$ cat src/rtl/sap1_controller_sequencer_if.sv
// SAP-1 controller/sequencer bus interface.
// Carries the opcode nibble from the instruction register into the controller
// and the control word, ring state and halt indication back out.
//   opcode  : IR upper nibble, valid T4..T6 (driven by master)
//   con     : 12-bit control word {Cp,Ep,nLm,nCE,nLi,nEi,nLa,Ea,Su,Eu,nLb,nLo}
//   t_state : one-hot ring state, bit0 = T1
//   nHlt    : low while halted
interface sap1_controller_sequencer_if;
    logic [3:0]  opcode;
    logic [11:0] con;
    logic [5:0]  t_state;
    logic        nHlt;

    // Master: the datapath side (IR supplies opcode, blocks consume con).
    modport master (
        output opcode,
        input  con,
        input  t_state,
        input  nHlt
    );

    // Slave: the controller/sequencer itself.
    modport slave (
        input  opcode,
        output con,
        output t_state,
        output nHlt
    );
endinterface

$ cat src/rtl/sap1_controller_sequencer.sv
// SAP-1 controller/sequencer: six-state one-hot ring counter plus
// instruction decoder producing the 12-bit datapath control word.
//
// Ports:
//   clk  : system clock, rising edge
//   clr  : synchronous active-high reset
//   bus  : sap1_controller_sequencer_if.slave (opcode in; con, t_state, nHlt out)
//
// Optional build macro: SAP_VAR_CYCLE_EN
//   Defined   : execute states that would only emit NOP are skipped
//               (LDA ends after T5, OUT and undefined opcodes after T4).
//   Undefined : every instruction takes the fixed six states.
//
// con is combinational from ring state, opcode, halt flag and clr so the
// datapath acts on it at the very next rising edge.
module sap1_controller_sequencer #(
    parameter logic [3:0] OP_LDA = 4'h0,
    parameter logic [3:0] OP_ADD = 4'h1,
    parameter logic [3:0] OP_SUB = 4'h2,
    parameter logic [3:0] OP_OUT = 4'hE,
    parameter logic [3:0] OP_HLT = 4'hF
) (
    input  logic                           clk,
    input  logic                           clr,
    sap1_controller_sequencer_if.slave     bus
);

    // Control words, bit order {Cp,Ep,nLm,nCE,nLi,nEi,nLa,Ea,Su,Eu,nLb,nLo}.
    localparam logic [11:0] CW_NOP     = 12'h3E3;
    localparam logic [11:0] CW_FETCH1  = 12'h5E3;  // Ep, nLm
    localparam logic [11:0] CW_FETCH2  = 12'hBE3;  // Cp
    localparam logic [11:0] CW_FETCH3  = 12'h263;  // nCE, nLi
    localparam logic [11:0] CW_IR2MAR  = 12'h1A3;  // nLm, nEi
    localparam logic [11:0] CW_RAM2A   = 12'h2C3;  // nCE, nLa
    localparam logic [11:0] CW_RAM2B   = 12'h2E1;  // nCE, nLb
    localparam logic [11:0] CW_ADD2A   = 12'h3C7;  // nLa, Eu
    localparam logic [11:0] CW_SUB2A   = 12'h3CF;  // nLa, Eu, Su
    localparam logic [11:0] CW_A2OUT   = 12'h3F2;  // Ea, nLo

    // One-hot encoding doubles as the t_state output.
    typedef enum logic [5:0] {
        T1 = 6'b000001,
        T2 = 6'b000010,
        T3 = 6'b000100,
        T4 = 6'b001000,
        T5 = 6'b010000,
        T6 = 6'b100000
    } state_t;

    state_t      state_q, state_d;
    logic        halt_q, halt_d;
    logic [11:0] con_c;
    logic        op_known;

    assign op_known = (bus.opcode == OP_LDA) || (bus.opcode == OP_ADD) ||
                      (bus.opcode == OP_SUB) || (bus.opcode == OP_OUT) ||
                      (bus.opcode == OP_HLT);

    // Next ring state and halt flag.
    always_comb begin
        state_d = state_q;
        halt_d  = halt_q;
        if (!halt_q) begin
            case (state_q)
                T1: state_d = T2;
                T2: state_d = T3;
                T3: state_d = T4;
                T4: begin
                    if (bus.opcode == OP_HLT) begin
                        // Freeze in T4; only clr leaves the halted state.
                        halt_d = 1'b1;
                    end else begin
                        state_d = T5;
`ifdef SAP_VAR_CYCLE_EN
                        if (bus.opcode == OP_OUT || !op_known)
                            state_d = T1;
`endif
                    end
                end
                T5: begin
                    state_d = T6;
`ifdef SAP_VAR_CYCLE_EN
                    if (bus.opcode == OP_LDA)
                        state_d = T1;
`endif
                end
                T6:      state_d = T1;
                default: state_d = T1;
            endcase
        end
    end

    always_ff @(posedge clk) begin
        if (clr) begin
            state_q <= T1;
            halt_q  <= 1'b0;
        end else begin
            state_q <= state_d;
            halt_q  <= halt_d;
        end
    end

    // Control word decode.
    always_comb begin
        con_c = CW_NOP;
        if (!clr && !halt_q) begin
            case (state_q)
                T1: con_c = CW_FETCH1;
                T2: con_c = CW_FETCH2;
                T3: con_c = CW_FETCH3;
                T4: begin
                    if (bus.opcode == OP_LDA || bus.opcode == OP_ADD ||
                        bus.opcode == OP_SUB)
                        con_c = CW_IR2MAR;
                    else if (bus.opcode == OP_OUT)
                        con_c = CW_A2OUT;
                end
                T5: begin
                    if (bus.opcode == OP_LDA)
                        con_c = CW_RAM2A;
                    else if (bus.opcode == OP_ADD || bus.opcode == OP_SUB)
                        con_c = CW_RAM2B;
                end
                T6: begin
                    if (bus.opcode == OP_ADD)
                        con_c = CW_ADD2A;
                    else if (bus.opcode == OP_SUB)
                        con_c = CW_SUB2A;
                end
                default: con_c = CW_NOP;
            endcase
        end
    end

    assign bus.con     = con_c;
    assign bus.t_state = state_q;
    assign bus.nHlt    = ~halt_q;

endmodule

$ cat src/flat_wrapper.sv
// flat-port wrapper written by rule: the top's interface ports become plain ports
module sap1_controller_sequencer_flat 
#(
    parameter logic [3:0] OP_LDA = 4'h0,
    parameter logic [3:0] OP_ADD = 4'h1,
    parameter logic [3:0] OP_SUB = 4'h2,
    parameter logic [3:0] OP_OUT = 4'hE,
    parameter logic [3:0] OP_HLT = 4'hF
)
  (clk, clr, bus_opcode, bus_con, bus_t_state, bus_nHlt);
  sap1_controller_sequencer_if bus_i ();
  input  logic clk;
  input  logic clr;
  input wire logic [$bits(bus_i.opcode)-1:0] bus_opcode;
  output wire logic [$bits(bus_i.con)-1:0] bus_con;
  output wire logic [$bits(bus_i.t_state)-1:0] bus_t_state;
  output wire logic [$bits(bus_i.nHlt)-1:0] bus_nHlt;
  assign bus_i.opcode = bus_opcode;
  assign bus_con = bus_i.con;
  assign bus_t_state = bus_i.t_state;
  assign bus_nHlt = bus_i.nHlt;
  sap1_controller_sequencer #(.OP_LDA(OP_LDA), .OP_ADD(OP_ADD), .OP_SUB(OP_SUB), .OP_OUT(OP_OUT), .OP_HLT(OP_HLT)) u_core (.clk(clk), .clr(clr), .bus(bus_i));
endmodule
$ cat config.mk
export PLATFORM = asap7
export DESIGN_NAME = sap1_controller_sequencer_flat
export DESIGN_NICKNAME = d
export VERILOG_FILES = /design/src/rtl/sap1_controller_sequencer_if.sv /design/src/rtl/sap1_controller_sequencer.sv /design/src/flat_wrapper.sv
export SDC_FILE = /design/constraint.sdc
export NUM_CORES = 1
export LEC_CHECK = 0
export BUFFER_PORTS_ARGS = -buffer_cell BUFx2_ASAP7_75t_R
export CORE_AREA = 0.5 0.5 5.3 5.5
export CORNER = TC
export DETAILED_ROUTE_END_ITERATION = 7
export DIE_AREA = 0 0 5.8 6
export HOLD_SLACK_MARGIN = 5.0
export MAX_ROUTING_LAYER = M5
export PLACE_DENSITY = 0.77
export SLEW_MARGIN = 20
export SYNTH_ARGS = -nofsm -noshare
export SYNTH_HDL_FRONTEND = slang
export SYNTH_SLANG_ARGS = --single-unit
$ cat constraint.sdc
# times in ps, capacitances in fF
create_clock -name clk -period 351 [get_ports clk]
set_input_delay 70.2 -clock clk [delete_from_list [all_inputs] [get_ports clk]]
set_output_delay 70.2 -clock clk [all_outputs]
set_load 10 [all_outputs]
==> impl_results.md <==
* H-tree depth at 1
* Clock root cell: BUFx2
* Hpwl dp at just under 200 um
* Static Leakage at 16.8 nW
* Min cycle time layout at between 300 and 400 ps
* Crit path DAT at 293 ps
* R2R Path End: u_core.bus.t_state[0]
* Multi-input combinational cell area at ~7.6 um2
* Top Layer Used: M5
* Setup ws final at -12.0 ps
* Initial core utilization at between 40% and 50%
* Number of global-route vias before repair at a little under 1000
* Synthesized cell area at between 10 and 15 um2
* Final worst path period share at 103%
* #FFs+latches synth at 7
* Setup Skew at between 2 and 2.5 ps
* Share of layout cells above drive strength 1 at between 50% and 60%
* Gate Count Post-Synth at 99
* GRT overflow at 0
* Filler Cells Inserted at 131
* Io pins at 25
* NumNets Final at between 100 and 150
* N_diodes at 0
* Maxcap violations at 0
* Status: finished with violations
* Max VDD drop at between 3 and 4 mV
* First-pass GRT wire length at a little over 400 um
* Endpoint class of the critical path: output port
* Avg Vias per Cell at 6.05
* Via count at between 1000 and 1500
* Hold crit path type: input pin to flip-flop
* Max frequency at ~2800 MHz
* CTS tree: done
* Startpoint types: flip-flop
* Post-route ant nets at 0
* CTS Buffer Depth at 2
* Register area at roughly 2.1 um2
* Psw at around 0.000073 W
* Part of the power in registers at between 20 and 25%
* WL M3 at 129 um
* End of the worst hold path: u_core.halt_q
* Setup CP Type: flip-flop to output port
* Switching share of power at between 40 and 50%
* Fin cells at about 170
* Hold depth at 3
* Req. time, crit path at between 200 and 300 ps
* Reg2Reg Depth at 5
* DR WL/cell at about 1.4 um
* Failing checks: negative setup slack
* RSZ-0062 raised after global routing: yes
* Internal power at between 0.00008 and 0.00009 W
* DRC at 0
* Initial DRT Pass Iterations at 4
* Die Area at ~35 um2
* Wl on M2 at slightly above 80 um
* Clock latency on the worst-skew pair at ~37 ps
* Mapped Avg Cell Area at 0.111 um2
* Relative slew slack at between 80% and 90%
* Num CTS Buffers at 3
* GRT Util Overall at a little under an eighth
* Crit path max fanout at 6
* Final WL at between 200 and 250 um
* Routability cong. at between 0.5 and 0.6
* Placed Cells incl. Taps at 163
* Dpl ws at 11.4 ps
* 1st-iter DRT viols at 6
* Syn nets at about 110
* CTS Sinks at 7
* R2r startpoint: u_core.bus.t_state[4]
* Unique masters post-synth at 25
* Hold path startpoint: clr
* Slew Viols, Final at 0
* Pwr Density at 10600 mW/mm2
* Die H at 6 um
* Largest net degree at the start of global routing at 11
* Clock-pin transition on the worst setup and hold timing paths at ~15 ps
* Accumulated negative setup slack at -46.1 ps
* # rows at 18
* IO buf count at 24
* Setup violations, final at 6
* Final hold violation count at 0
* Die span in x at 5.80 um
* Worst-Margin Slew at slightly above 50 ps
* Synth Warn # at 1
* Reg2reg setup slack at roughly 83 ps
* Hold-fix buffers, CTS at 0
* Routed M4 length at around 21 um
* Logic pwr share at between 60% and 70%
* Clk pwr share at 12.5%
* Register area share after synthesis at 18.6%
* Layout Area Growth over Synthesis at 38.6%
* Core Region at 23.1 um2
## critical path, cell delays in order (launching register included)
cell      delay (ps)
DFFHQNx1          60
BUFx3             29
XNOR2x2           40
NAND2x1           11
OA211x2           28
OAI21x1           13
OR5x1             46
BUFx6f            26
## worst max path at each step
stage | start | to | slack, ps | depth (start not counted)
6_report | u_core.bus.t_state[2] | bus_con[1] | -12 | 7
5_1_grt | u_core.bus.t_state[2] | bus_con[6] | -17 | 8
4_1_cts | u_core.bus.t_state[2] | bus_con[1] | -13 | 7
3_5_place_dp | u_core.bus.t_state[2] | bus_con[5] | 11 | 7
3_3_place_gp | u_core.bus.t_state[2] | bus_con[5] | 13 | 7
2_1_floorplan | u_core.bus.t_state[4] | bus_con[6] | 0.8 | 6
## final cells by class
type                            instances  area share [%]
Sequential cell                         7            13.6
Multi-Input combinational cell         74            50.3
Inverter                               11            3.46
Clock buffer                            4            1.92
Timing Repair Buffer                   40            23.7
Tap cell                               36            6.92
## flip-flops by register name, indices dropped and copies added, names as in the netlist
signal              count
u_core.halt_q           1
u_core.bus.t_state      6
## repair_timing
item | in CTS | in global routing
gates resized for setup | 19 | 2
setup buffers | 3 | 2
pin swaps | 8 | 3
endpoints found under the setup margin | 7 | 7
## stage by stage
stage / power (W) / util, % / area, um2 / hold WS (ps)
after floorplan: 0.000118 / - / 10.9 / 74.5
after global placement: 0.000133 / 60.5 / 14.0 / 78.3
after detailed placement: 0.000134 / 60.5 / 14.0 / 78.8
after CTS: 0.000160 / 64.8 / 15.0 / 67.1
after global routing: 0.000165 / 65.7 / 15.2 / 68.1
final: 0.000160 / 65.7 / 15.2 / 67.3
## synthesized netlist by cell type, drive strengths merged
cell,count,area share (%)
OR3,5,4.0
XOR2,1,1.5
AO221,1,1.3
OA211,4,4.3
OR5,4,4.3
AND3,8,6.4
INV,11,4.8
OAI21,4,4.3
NOR2,5,4.0
AND5,5,6.9
BUF,7,6.8
XNOR2,2,2.9
OR4,2,1.9
AO21,4,3.2
NAND2,9,7.2
OA21,4,3.7
AND2,8,6.9
AND4,5,4.7
OR2,3,2.4
DFFHQN,7,19
## metal layers
layer | vias to the layer above | GRT usage, %
M7 | - | -
M6 | 0 | -
M5 | 0 | 1.68
M4 | 13 | 2.42
M3 | 58 | 21.1
M2 | 541 | 18.4
M1 | 429 | -
## cells by family (layout without fill, tap and decap cells)
group | Yosys count | in the layout | synth area share, %
flip-flops | 7 | 7 | 18.6
AO/OA/AOI/OAI | 17 | 17 | 16.8
XOR/XNOR | 3 | 3 | 4.39
AND/OR/NAND/NOR | 54 | 54 | 48.6
buffers and inverters | 18 | 55 | 11.6
## cells in the final DEF (no fill, tap or decap)
| master | count |
|---|---|
| OR5x1 | 4 |
| XOR2x2 | 1 |
| OR2x2 | 3 |
| AND5x1 | 4 |
| NAND2x1 | 9 |
| INVx1 | 8 |
| BUFx2 | 21 |
| DFFHQNx1 | 5 |
| DFFHQNx2 | 2 |
| OAI21x1 | 4 |
| AND2x2 | 7 |
| INVx2 | 3 |
| OR3x1 | 5 |
| OA211x2 | 4 |
| AO221x1 | 1 |
| AO21x1 | 4 |
| OA21x2 | 4 |
| OR4x1 | 2 |
| BUFx6f | 6 |
| AND5x2 | 1 |
| AND3x1 | 8 |
| NOR2x1 | 5 |
| BUFx3 | 17 |
| AND4x1 | 5 |
| XNOR2x2 | 2 |
| AND2x4 | 1 |
## power groups by stage
stage	logic [W]	registers [W]	clock network, W
global placement	0.0000974	0.0000361	0
floorplan	0.0000859	0.0000324	0
finish	0.000105	0.0000356	0.0000200
global route	0.000108	0.0000358	0.0000210
CTS	0.000104	0.0000353	0.0000201
detailed placement	0.0000981	0.0000360	0
No activity file was read; power rests on OpenSTA's default activity.
